--- config.mk ---
export PLATFORM = ihp-sg13g2
export DESIGN_NAME = vault_nonce_dispatcher
export DESIGN_NICKNAME = d
export VERILOG_FILES = /design/src/rtl/vault_nonce_dispatcher_pkg.sv /design/src/rtl/vault_nonce_dispatcher_hashrate.sv /design/src/rtl/vault_nonce_dispatcher.sv
export SDC_FILE = /design/constraint.sdc
export NUM_CORES = 2
export LEC_CHECK = 0
export ABC_AREA = 1
export BUFFER_PORTS_ARGS = -buffer_cell sg13g2_buf_2
export CAP_MARGIN = 20
export CORE_AREA = 20 20 563 566
export DETAILED_ROUTE_END_ITERATION = 8
export DIE_AREA = 0 0 583 586
export PLACE_DENSITY_LB_ADDON = 0.15
export RECOVER_POWER = 100
export SLEW_MARGIN = 10
export SYNTH_ARGS = -nofsm -noshare
export SYNTH_HDL_FRONTEND = slang
export SYNTH_SLANG_ARGS = --single-unit
--- constraint.sdc ---
create_clock -name clk_i -period 3.4 [get_ports clk_i]
set_input_delay 0.68 -clock clk_i [delete_from_list [all_inputs] [get_ports clk_i]]
set_output_delay 0.68 -clock clk_i [all_outputs]
set_load 0.03 [all_outputs]
--- src/rtl/vault_nonce_dispatcher_pkg.sv ---
// Shared types and helpers for the vault nonce dispatcher and its hashrate window.
// Pure declarations: no state, no timing, no handshakes.
package trinity_vault_pkg;

    typedef enum logic [1:0] {
        IDLE     = 2'd0,
        DISPATCH = 2'd1,
        DRAIN    = 2'd2
    } disp_state_t;

    localparam int unsigned TRINITY_CLK_HZ    = 100_000_000;
    localparam int unsigned DEFAULT_NUM_LANES = 4;

    // Sized for the widest supported lane count (16).
    function automatic logic [4:0] popcount16(input logic [15:0] v);
        logic [4:0] c;
        c = '0;
        for (int i = 0; i < 16; i++) begin
            c = c + {4'd0, v[i]};
        end
        return c;
    endfunction

endpackage

--- src/rtl/vault_nonce_dispatcher_hashrate.sv ---
// Free-running window that sums per-cycle lane issues (saturating) and publishes the total.
// hashrate_o/hashrate_valid_o register one cycle after the window's last cycle; never stalls.
module vault_hashrate_window
    import trinity_vault_pkg::*;
#(
    parameter int unsigned NUM_LANES     = DEFAULT_NUM_LANES,
    parameter int unsigned WINDOW_CYCLES = TRINITY_CLK_HZ,
    parameter int unsigned RATE_W        = 32
) (
    input  logic                 clk_i,
    input  logic                 rst_i,
    input  logic [NUM_LANES-1:0] issue_i,
    output logic [RATE_W-1:0]    hashrate_o,
    output logic                 hashrate_valid_o
);

    localparam int unsigned     WIN_W    = (WINDOW_CYCLES > 1) ? $clog2(WINDOW_CYCLES) : 1;
    localparam logic [WIN_W-1:0] WIN_LAST = WIN_W'(WINDOW_CYCLES - 1);

    logic [WIN_W-1:0]  win_q, win_d;
    logic [RATE_W-1:0] sum_q, sum_d;
    logic [RATE_W-1:0] rate_q, rate_d;
    logic              rate_vld_q, rate_vld_d;

    logic [15:0]       vec_ext;
    logic [4:0]        add;
    logic [RATE_W:0]   total;
    logic [RATE_W-1:0] sat;

    always_comb begin
        vec_ext                = '0;
        vec_ext[NUM_LANES-1:0] = issue_i;
        add                    = popcount16(vec_ext);
        total                  = {1'b0, sum_q} + (RATE_W+1)'(add);
        // The accumulator never exceeds its max, so one carry bit flags overflow.
        sat                    = total[RATE_W] ? {RATE_W{1'b1}} : total[RATE_W-1:0];

        win_d      = win_q + WIN_W'(1);
        sum_d      = sat;
        rate_d     = rate_q;
        rate_vld_d = 1'b0;
        if (win_q == WIN_LAST) begin
            win_d      = '0;
            sum_d      = '0;
            rate_d     = sat;
            rate_vld_d = 1'b1;
        end
    end

    always_ff @(posedge clk_i) begin
        if (rst_i) begin
            win_q      <= '0;
            sum_q      <= '0;
            rate_q     <= '0;
            rate_vld_q <= 1'b0;
        end else begin
            win_q      <= win_d;
            sum_q      <= sum_d;
            rate_q     <= rate_d;
            rate_vld_q <= rate_vld_d;
        end
    end

    assign hashrate_o       = rate_q;
    assign hashrate_valid_o = rate_vld_q;

endmodule

--- src/rtl/vault_nonce_dispatcher.sv ---
// Accepts one job + nonce range, stripes nonces across lanes, latches the first golden nonce.
// All outputs registered (1-cycle latency); each lane holds its nonce while valid && !ready.
module vault_nonce_dispatcher
    import trinity_vault_pkg::*;
#(
    parameter int unsigned NUM_LANES     = DEFAULT_NUM_LANES,
    parameter int unsigned NONCE_W       = 32,
    parameter int unsigned WORK_W        = 640,
    parameter int unsigned LANE_LATENCY  = 64,
    parameter int unsigned WINDOW_CYCLES = TRINITY_CLK_HZ,
    parameter int unsigned RATE_W        = 32
) (
    input  logic                           clk_i,
    input  logic                           rst_i,
    input  logic                           work_valid_i,
    output logic                           work_ready_o,
    input  logic [WORK_W-1:0]              work_data_i,
    input  logic [NONCE_W-1:0]             nonce_start_i,
    input  logic [NONCE_W-1:0]             nonce_end_i,
    input  logic                           abort_i,
    output logic [WORK_W-1:0]              lane_work_o,
    output logic [NUM_LANES-1:0]           lane_valid_o,
    input  logic [NUM_LANES-1:0]           lane_ready_i,
    output logic [NUM_LANES*NONCE_W-1:0]   lane_nonce_o,
    input  logic [NUM_LANES-1:0]           lane_hit_i,
    input  logic [NUM_LANES*NONCE_W-1:0]   lane_hit_nonce_i,
    output logic                           busy_o,
    output logic                           found_valid_o,
    output logic [NONCE_W-1:0]             golden_nonce_o,
    output logic                           exhausted_o,
    output logic [RATE_W-1:0]              hashrate_o,
    output logic                           hashrate_valid_o
);

    // One spare bit so a lane counter can step past an all-ones nonce_end without wrapping.
    localparam int unsigned      CNT_W    = NONCE_W + 1;
    localparam int unsigned      DRN_W    = $clog2(LANE_LATENCY + 1);
    localparam logic [CNT_W-1:0] STRIDE   = CNT_W'(NUM_LANES);
    localparam logic [DRN_W-1:0] DRN_LAST = DRN_W'(LANE_LATENCY - 1);

    disp_state_t          state_q, state_d;
    logic [CNT_W-1:0]     cnt_q [NUM_LANES];
    logic [CNT_W-1:0]     cnt_d [NUM_LANES];
    logic [CNT_W-1:0]     end_q, end_d;
    logic [DRN_W-1:0]     drain_q, drain_d;
    logic [NUM_LANES-1:0] lane_valid_q, lane_valid_d;
    logic [WORK_W-1:0]    work_q, work_d;
    logic                 found_q, found_d;
    logic [NONCE_W-1:0]   golden_q, golden_d;
    logic                 exh_q, exh_d;
    logic                 busy_q, busy_d;
    logic                 ready_q, ready_d;

    logic                 accept;
    logic [NUM_LANES-1:0] issue;
    logic                 hit_any;
    logic [NONCE_W-1:0]   hit_nonce;
    logic                 lanes_left;

    assign accept = work_valid_i & ready_q;
    assign issue  = lane_valid_q & lane_ready_i;

    // Descending scan so the lowest-index hitting lane is the one that sticks.
    always_comb begin
        hit_any   = 1'b0;
        hit_nonce = '0;
        for (int i = NUM_LANES - 1; i >= 0; i--) begin
            if (lane_hit_i[i]) begin
                hit_any   = 1'b1;
                hit_nonce = lane_hit_nonce_i[i*NONCE_W +: NONCE_W];
            end
        end
    end

    always_comb begin
        state_d    = state_q;
        end_d      = end_q;
        drain_d    = drain_q;
        work_d     = work_q;
        found_d    = found_q;
        golden_d   = golden_q;
        exh_d      = 1'b0;
        lanes_left = 1'b0;
        for (int i = 0; i < NUM_LANES; i++) begin
            cnt_d[i] = cnt_q[i];
        end

        case (state_q)
            IDLE: begin
                if (accept) begin
                    work_d   = work_data_i;
                    found_d  = 1'b0;
                    golden_d = '0;
                    end_d    = {1'b0, nonce_end_i};
                    for (int i = 0; i < NUM_LANES; i++) begin
                        cnt_d[i] = {1'b0, nonce_start_i} + CNT_W'(i);
                    end
                    if (nonce_start_i > nonce_end_i) begin
                        exh_d = 1'b1;
                    end else begin
                        state_d = DISPATCH;
                    end
                end
            end
            DISPATCH, DRAIN: begin
                // A hit outranks abort so a golden nonce is never dropped.
                if (hit_any) begin
                    found_d  = 1'b1;
                    golden_d = hit_nonce;
                    state_d  = IDLE;
                end else if (abort_i) begin
                    state_d = IDLE;
                end else if (state_q == DISPATCH) begin
                    for (int i = 0; i < NUM_LANES; i++) begin
                        if (issue[i]) begin
                            cnt_d[i] = cnt_q[i] + STRIDE;
                        end
                        if (cnt_d[i] <= end_q) begin
                            lanes_left = 1'b1;
                        end
                    end
                    if (!lanes_left) begin
                        state_d = DRAIN;
                        drain_d = '0;
                    end
                end else begin
                    if (drain_q == DRN_LAST) begin
                        state_d = IDLE;
                        exh_d   = ~found_q;
                    end else begin
                        drain_d = drain_q + DRN_W'(1);
                    end
                end
            end
            default: begin
                state_d = IDLE;
            end
        endcase

        for (int i = 0; i < NUM_LANES; i++) begin
            lane_valid_d[i] = (state_d == DISPATCH) && (cnt_d[i] <= end_d);
        end
        busy_d  = (state_d != IDLE);
        ready_d = (state_d == IDLE);
    end

    always_ff @(posedge clk_i) begin
        if (rst_i) begin
            state_q      <= IDLE;
            end_q        <= '0;
            drain_q      <= '0;
            lane_valid_q <= '0;
            work_q       <= '0;
            found_q      <= 1'b0;
            golden_q     <= '0;
            exh_q        <= 1'b0;
            busy_q       <= 1'b0;
            ready_q      <= 1'b1;
            for (int i = 0; i < NUM_LANES; i++) begin
                cnt_q[i] <= '0;
            end
        end else begin
            state_q      <= state_d;
            end_q        <= end_d;
            drain_q      <= drain_d;
            lane_valid_q <= lane_valid_d;
            work_q       <= work_d;
            found_q      <= found_d;
            golden_q     <= golden_d;
            exh_q        <= exh_d;
            busy_q       <= busy_d;
            ready_q      <= ready_d;
            for (int i = 0; i < NUM_LANES; i++) begin
                cnt_q[i] <= cnt_d[i];
            end
        end
    end

    for (genvar g = 0; g < NUM_LANES; g++) begin : g_nonce
        assign lane_nonce_o[g*NONCE_W +: NONCE_W] = cnt_q[g][NONCE_W-1:0];
    end

    assign work_ready_o   = ready_q;
    assign busy_o         = busy_q;
    assign lane_valid_o   = lane_valid_q;
    assign lane_work_o    = work_q;
    assign found_valid_o  = found_q;
    assign golden_nonce_o = golden_q;
    assign exhausted_o    = exh_q;

    vault_hashrate_window #(
        .NUM_LANES     (NUM_LANES),
        .WINDOW_CYCLES (WINDOW_CYCLES),
        .RATE_W        (RATE_W)
    ) u_rate (
        .clk_i            (clk_i),
        .rst_i            (rst_i),
        .issue_i          (issue),
        .hashrate_o       (hashrate_o),
        .hashrate_valid_o (hashrate_valid_o)
    );

endmodule
; After elaboration in Yosys (flattened, before gate mapping)
; Memories as Yosys holds them, arrays and structs flattened.
; Index checks and enable logic that the tools add are counted.
[word_totals]
ff_bits = 814
mem_bits_rw = 132
output_inout_bits = 841
n_memories = 1
wordCells = 144
in_bits = 844
[mem_list]
columns = memory, words, word_bits, rd, rd_ports_with_merged_regs, wr, line_no
row1 = cnt_q, 4, 33, 4, 0, 4, vault_nonce_dispatcher.sv:42  ; logic [CNT_W-1:0] cnt_q [NUM_LANES];
[op_classes]
bitwise = 9
reduce_logical = 13
magnitude_cmp = 9
n_mux = 76
addsub = 13
eq_ne = 9
[op_table]
columns = cell, n
row1 = $mux 33, 26
row2 = $mux 132, 4
row3 = $le 33x33->1, 8
row4 = $pmux 132 s2, 1
row5 = $mux 32, 7
row6 = $add 33x3->33 const B, 4
row7 = $add 32x2->33 const B, 2
row8 = $pmux 32 s2, 1
row9 = $add 32x1->33 const B, 1
row10 = $add 32x5->33, 1
row11 = $gt 32x32->1, 1
row12 = $add 27x1->27 const B, 1
row13 = $eq 27x27->1 const B, 1
row14 = $mux 1, 24
row15 = $mux 7, 3
row16 = $mux 2, 7
row17 = $add 5x1->5, 2
row18 = $ne 2x2->1 const B, 4
row19 = $add 7x1->7 const B, 1
row20 = $eq 7x6->1 const B, 1
row21 = $reduce_and 5->1, 1
row22 = $and 4x4->4, 1
row23 = $eq 2x1->1 const B, 2
row24 = $logic_and 1x1->1, 4
row25 = other kinds (12), 21

; Logic depth before layout (Yosys ltp)
; An unclocked memory read counts as a cell.
[logic_depth]
ltp_word = 23
ltp_mapped = 41
depth_no_buf = 36

; By module
; Synthesis repeated with hierarchy kept, for this count alone.
[unflattened]
cells_unflattened = 6968
hier_area_um2 = 94837.9
[by_module_without_submodules]
columns = module, area_per_inst_um2, seq_area_each_um2, instances, cells_each
row1 = vault_nonce_dispatcher, 86880.0, 41836.4, 1, 6459
row2 = vault_hashrate_window, 7958.0, 4507.0, 1, 509

; Worst setup path before layout
; No wires, ideal clock.
[synth_timing]
path_kind = input port to flip-flop
from = in lane_ready_i[3]
to = reg busy_q (netlist: busy_o)
cell_stages = 38
arrival_time_ns = 3.474
setup_time_ns = 0.119
path_buffers = 6
slack_ns = -0.193
t_required_ns = 3.281
path_cell_list = nand2_2 > nor2_2 > nand2_2 > nor2_2 > nand2_2 > nor2_2 > inv_2 > nor2_2 > inv_4 > nor3_2 > nand3_1 > buf_4 > nor2b_2 > buf_8 > nand2_2 > nor2_2 > buf_8 > nand2_2 > (+2 left out) > nor2_2 > nand3_1 > buf_4 > inv_4 > nand2_2 > nand3_1 > nand3_1 > nor2_2 > and2_1 > nand2_2 > nand2_2 > nand4_1 > nand2_2 > nand2_2 > buf_4 > buf_16 > nor2_2 > nand2b_1
[synth_via]
elab_chain_cells = 18
[synth_lines]
columns = element, line_no
row1 = start: declaration, vault_nonce_dispatcher.sv:23  ; input logic [NUM_LANES-1:0] lane_ready_i,
row2 = $and 4x4->4, vault_nonce_dispatcher.sv:61  ; assign issue = lane_valid_q & lane_ready_i;
row3 = $mux 33, vault_nonce_dispatcher.sv:115  ; if (issue[i]) begin
row4 = $mux 33, vault_nonce_dispatcher.sv:113  ; end else if (state_q == DISPATCH) begin
row5 = $mux 33, vault_nonce_dispatcher.sv:111  ; end else if (abort_i) begin
row6 = $mux 33, vault_nonce_dispatcher.sv:107  ; if (hit_any) begin
row7 = $mux 33, vault_nonce_dispatcher.sv:88  ; case (state_q)
row8 = $le 33x33->1, vault_nonce_dispatcher.sv:118  ; if (cnt_d[i] <= end_q) begin
row9 = $mux 1, vault_nonce_dispatcher.sv:118
row10 = (+2 left out), -
row11 = $mux 1, vault_nonce_dispatcher.sv:107
row12 = $mux 1, vault_nonce_dispatcher.sv:88
row13 = $mux 2, vault_nonce_dispatcher.sv:122  ; if (!lanes_left) begin
row14 = $mux 2, vault_nonce_dispatcher.sv:113
row15 = $mux 2, vault_nonce_dispatcher.sv:111
row16 = $mux 2, vault_nonce_dispatcher.sv:107
row17 = $pmux 2 s2, vault_nonce_dispatcher.sv:88
row18 = $reduce_bool 2->1, vault_nonce_dispatcher.sv:143  ; busy_d = (state_d != IDLE);
row19 = end signal: assignment, vault_nonce_dispatcher.sv:171  ; busy_q <= busy_d;
row20 = end: declaration, vault_nonce_dispatcher.sv:51  ; logic busy_q, busy_d;
; Every way passes these cells. The select of a mux whose other input is x is not followed.
; A chain may end at the register's enable or synchronous reset.

; Worst setup path in the final report
[layout_timing]
from = reg ready_q (netlist: work_ready_o)
to = reg lane_valid_q[2] (netlist: lane_valid_o[2])
[layout_via]
elab_chain_cells = 5
word_cells_on_any_way = 10
classes_between = order compare (1) / eq/ne (1) / mux (6) / bitwise (1) / reduce/logical (1)
[layout_lines]
columns = element, line_no
row1 = start: declaration, vault_nonce_dispatcher.sv:52  ; logic ready_q, ready_d;
row2 = start signal: assignment, vault_nonce_dispatcher.sv:172  ; ready_q <= ready_d;
row3 = $and 1x1->1 *, vault_nonce_dispatcher.sv:60  ; assign accept = work_valid_i & ready_q;
row4 = "$mux 132, or another cell as far along", vault_nonce_dispatcher.sv:90  ; if (accept) begin
row5 = "$pmux 132 s2, or another cell as far along", vault_nonce_dispatcher.sv:88
row6 = $le 33x33->1 or $eq 2x1->1 (tied branches), vault_nonce_dispatcher.sv:141  ; lane_valid_d[i] = (state_d == DISPATCH) && (cnt_d[i] <= end_d);
row7 = $logic_and 1x1->1 *, vault_nonce_dispatcher.sv:141
row8 = end signal: assignment, vault_nonce_dispatcher.sv:166  ; lane_valid_q <= lane_valid_d;
row9 = end: declaration, vault_nonce_dispatcher.sv:46  ; logic [NUM_LANES-1:0] lane_valid_q, lane_valid_d;
; Mark *: on every way between the ends. The rest lies on a longest branch, timed or not.

==> run summary <==
The count of buffers added on input and output ports is 1684. The tools report the via count of the first global-routing pass as 59783. The worst setup path is of the flip-flop to flip-flop kind. The sink count of the clock tree is 946. In the post-synthesis netlist, the biggest area contributors are sg13g2_dfrbpq_1 48%, sg13g2_o21ai_1 8.6%, sg13g2_a21oi_1 8.4%, sg13g2_inv_1 6.7%, sg13g2_nand2_1 6.0%. For the pin with the worst max-slew slack, the measured transition is 0.561 ns.

First-pass GRT wire length: 555 mm. The number of clock buffers added by TritonCTS is 168. The flow inserted 0 tap cells. The checks that failed: max-fanout violations, negative setup slack. After technology mapping, the gate count stands at 7159.

For this design the ratio of total power to cell area is 249 nW/um^2. The number of warnings printed during yosys synthesis was 1. For this run, the top clock speed supported by timing is 266 MHz. Counting instances in the post-synthesis netlist gives the leading cell types as 1196 x sg13g2_inv_1, 946 x sg13g2_dfrbpq_1, 910 x sg13g2_o21ai_1, 891 x sg13g2_a21oi_1, 799 x sg13g2_nand2_1.

The initial utilization of the core area, before any placement, comes to 32.9%. The detailed router finished its first iteration with 5356 violations. Die area: 342000 um^2. The tools report the category of the worst setup path capture point as a flip-flop. Entering global routing, the biggest net connects 17 pins.

The die is 586 um tall. In this run the worst path has a maximum fanout of 8. The count of nets left with antenna violations once routing finished came out at 0. Compared with the post-synthesis result, the final layout area differs by 40.7%. The first TritonRoute pass finished after 5 iterations.

For the number of max-fanout violations in the final report, the log shows 1. The number of pins with negative max-slew slack in the final report was 0; the clock-pin slew on the worst setup and hold paths was 0.02 ns. The count of standard-cell rows was 143.

The number of nets in the final layout came out at 11825. After detailed routing, the average wire length per cell comes to 38.6 um. The clock passes through at most 4 buffers. The run gives 0 as the hold violation count in the final report. In this run the biggest area consumer among cell types represents 48.0% of the synthesized area.

The tools report the startpoint kind of the worst setup timing path as a flip-flop. The run gives 8.13 mW as the switching power of the nets. In this run the number of H-tree levels came out at 5. The floorplan step set the die width to 583 um. The number of setup violations in the final report is 15. The total global routing track utilization was 15.1%; the accumulated negative setup slack was -3.83 ns. Among cell families on the critical path, the largest total delay comes from simple AND/OR/NAND/NOR gates.

Setup repair after global routing could not meet its margin everywhere. Averaged over all synthesized cells, the footprint is 13.5 um^2. Worst setup slack after layout: -0.357 ns.

After detailed routing, the number of remaining DRC violations is 0. The detail-routed via count per cell was 5.72; the clock latency reported for the late side of the worst-skew pair was 0.50 ns. TritonCTS built the clock tree. After synthesis, the netlist uses 36 different library cells. After routing the design area is 136000 um^2. The root buffer cell chosen for the clock tree is sg13g2_buf_16. Of the cells placed in the final design, the portion with a size suffix greater than 1 is 19.6%. In this run the worst hold path is classified as flip-flop to flip-flop. The routed wire length came out at 425 mm. The run finished, with violations left. Dividing the final minimum period by the clock period gives 110%. In this run the tightest slew margin relative to its limit is 77.6%.

Sequential cells burn 49.0% of the power. The arrival time of data at the critical path endpoint was 4.03 ns; the worst stage delay on the critical path was 0.24 ns. Between clock sinks in the finished design, the worst skew comes to 0.112 ns. The run gives 16.9% as the combinational share of power. The logs give 34.1% for the share of total power in the clock network and 8 for the initial antenna violation count. The leading area contributor after synthesis was sg13g2_dfrbpq_1.

The logs give 0 for the number of max-cap violations and 25.6 mW for the internal power consumption. Summing the sequential cell areas from Yosys gives 48.0% of the chip area. For the worst endpoint required time, the log shows 3.68 ns.

The cell with the biggest individual delay on the critical path is sg13g2_nand2_1. Last weighted congestion value of the routability-driven placer: 0.650. The HPWL after detailed placement is 370 mm. The tools report the detailed-route via count as 62935. Among all cell types in the netlist, the one instantiated most often is sg13g2_inv_1.

The analysis attributes to cell leakage a power of 10500 nW. Shortest period the worst path allows: 3.76 ns. The placeable core region is 293000 um^2, and the largest vdd supply drop is 0.0125 V.

The most used flip-flop cell after synthesis was sg13g2_dfrbpq_1. At the placement stage, the worst setup path has a slack of -0.688 ns. Summing every instance area after synthesis gives 96500 um^2. The number of buffers and inverters on the critical path is 9. Most frequent cell on the critical path: sg13g2_nand2_1. The overflow left after global routing was 0. The tools report the post-place instance area as 126000 um^2.

In this run switching power makes up 24.1% of total power. The tools report the total I/O pin count as 1685. The synthesized design contains 946 register bits.
flip-flops by register name (all words and copies together) (netlist names):
name and count:
u_rate.hashrate_valid_o 1, u_rate.win_q 27, work_ready_o 1, end_q 33, u_rate.hashrate_o 32, busy_o 1
found_valid_o 1, golden_nonce_o 32, u_rate.sum_q 32, lane_work_o 640, drain_q 7, exhausted_o 1
lane_valid_o 4, state_q 2, cnt_q 132
placed cells by master (no fill, tap or decap), drive strengths merged, types with 87 or more instances in the layout:
cell type	n
tiehi	946
and2	99
nand2b	135
dfrbpq	946
a21oi	891
nor2	591
o21ai	910
a22oi	124
inv	1206
nand3	252
buf	3441
nand2	822
nor3	148
dlygate4sd3	92
xnor2	87
power by group through the flow:
stage | clock network, mW | registers (mW) | logic (mW)
2_1_floorplan | 0 | 17.1 | 2.25
3_3_place_gp | 0 | 16.6 | 5.46
3_5_place_dp | 0 | 16.6 | 5.48
4_1_cts | 11.5 | 16.5 | 5.51
5_1_grt | 12.1 | 16.6 | 6.13
6_report | 11.5 | 16.5 | 5.71
worst paths after layout:
| path | from | endpoint | slack [ns] | cells past startpoint |
|---|---|---|---|---|
| worst max-delay path | work_ready_o | lane_valid_o[2] | -0.36 | 34 |
| worst min-delay path | u_rate.win_q[0] | u_rate.win_q[0] | 0.27 | 1 |
| worst max register to register | work_ready_o | lane_valid_o[2] | -0.36 | 34 |
| worst min register to register | u_rate.win_q[0] | u_rate.win_q[0] | 0.27 | 1 |
cell type report:
type	count	area [um^2]
repair buffers	3356	29000
diodes	8	43.5
clock buffers	177	8030
tie cells	946	6870
inverters	1204	6590
clock inverters	2	18.1
flip-flops and latches	946	46300
multi-input cells	4359	38900
fillers	18509	157000
timing repair:
item,4_1_cts,5_1_grt
gates resized for setup,18,66
hold buffers,0,92
pin swaps,29,59
setup endpoints to repair,15,22
endpoints found under the hold margin,0,92
setup buffers,38,13
cells by family (layout without fill, tap and decap cells):
| family | Yosys count | after routing | share of synthesized area (%) |
|---|---|---|---|
| AOI/OAI and AO/OA | 1991 | 1991 | 19.3 |
| buffers and inverters | 1853 | 4739 | 12.0 |
| xor gates and xnor gates | 94 | 94 | 1.41 |
| other | 1 | 954 | 0.00752 |
| and+or+nand+nor | 2274 | 2274 | 19.3 |
| DFF | 946 | 946 | 48.0 |
layer usage:
layer / wire length (um) / vias to the layer above / global-route usage, %
Metal4: 26900 / 170 / 1.28
Metal1: - / 30410 / -
Metal5: 3370 / - / 0.335
Metal2: 198000 / 29697 / 34.2
Metal3: 196000 / 2658 / 25.5
metrics by stage:
stage	utilization, %	hold WS, ns	power [mW]	std cells
final	46.3	0.270	33.8	10998
after global routing	46.3	-0.00661	34.8	10998
after CTS	45.7	0.231	33.6	10887
after floorplan	-	0.246	19.3	8104
after global placement	42.8	0.257	22.1	10671
after detailed placement	42.8	0.260	22.1	10671
Power figures use the tool's default switching activity.
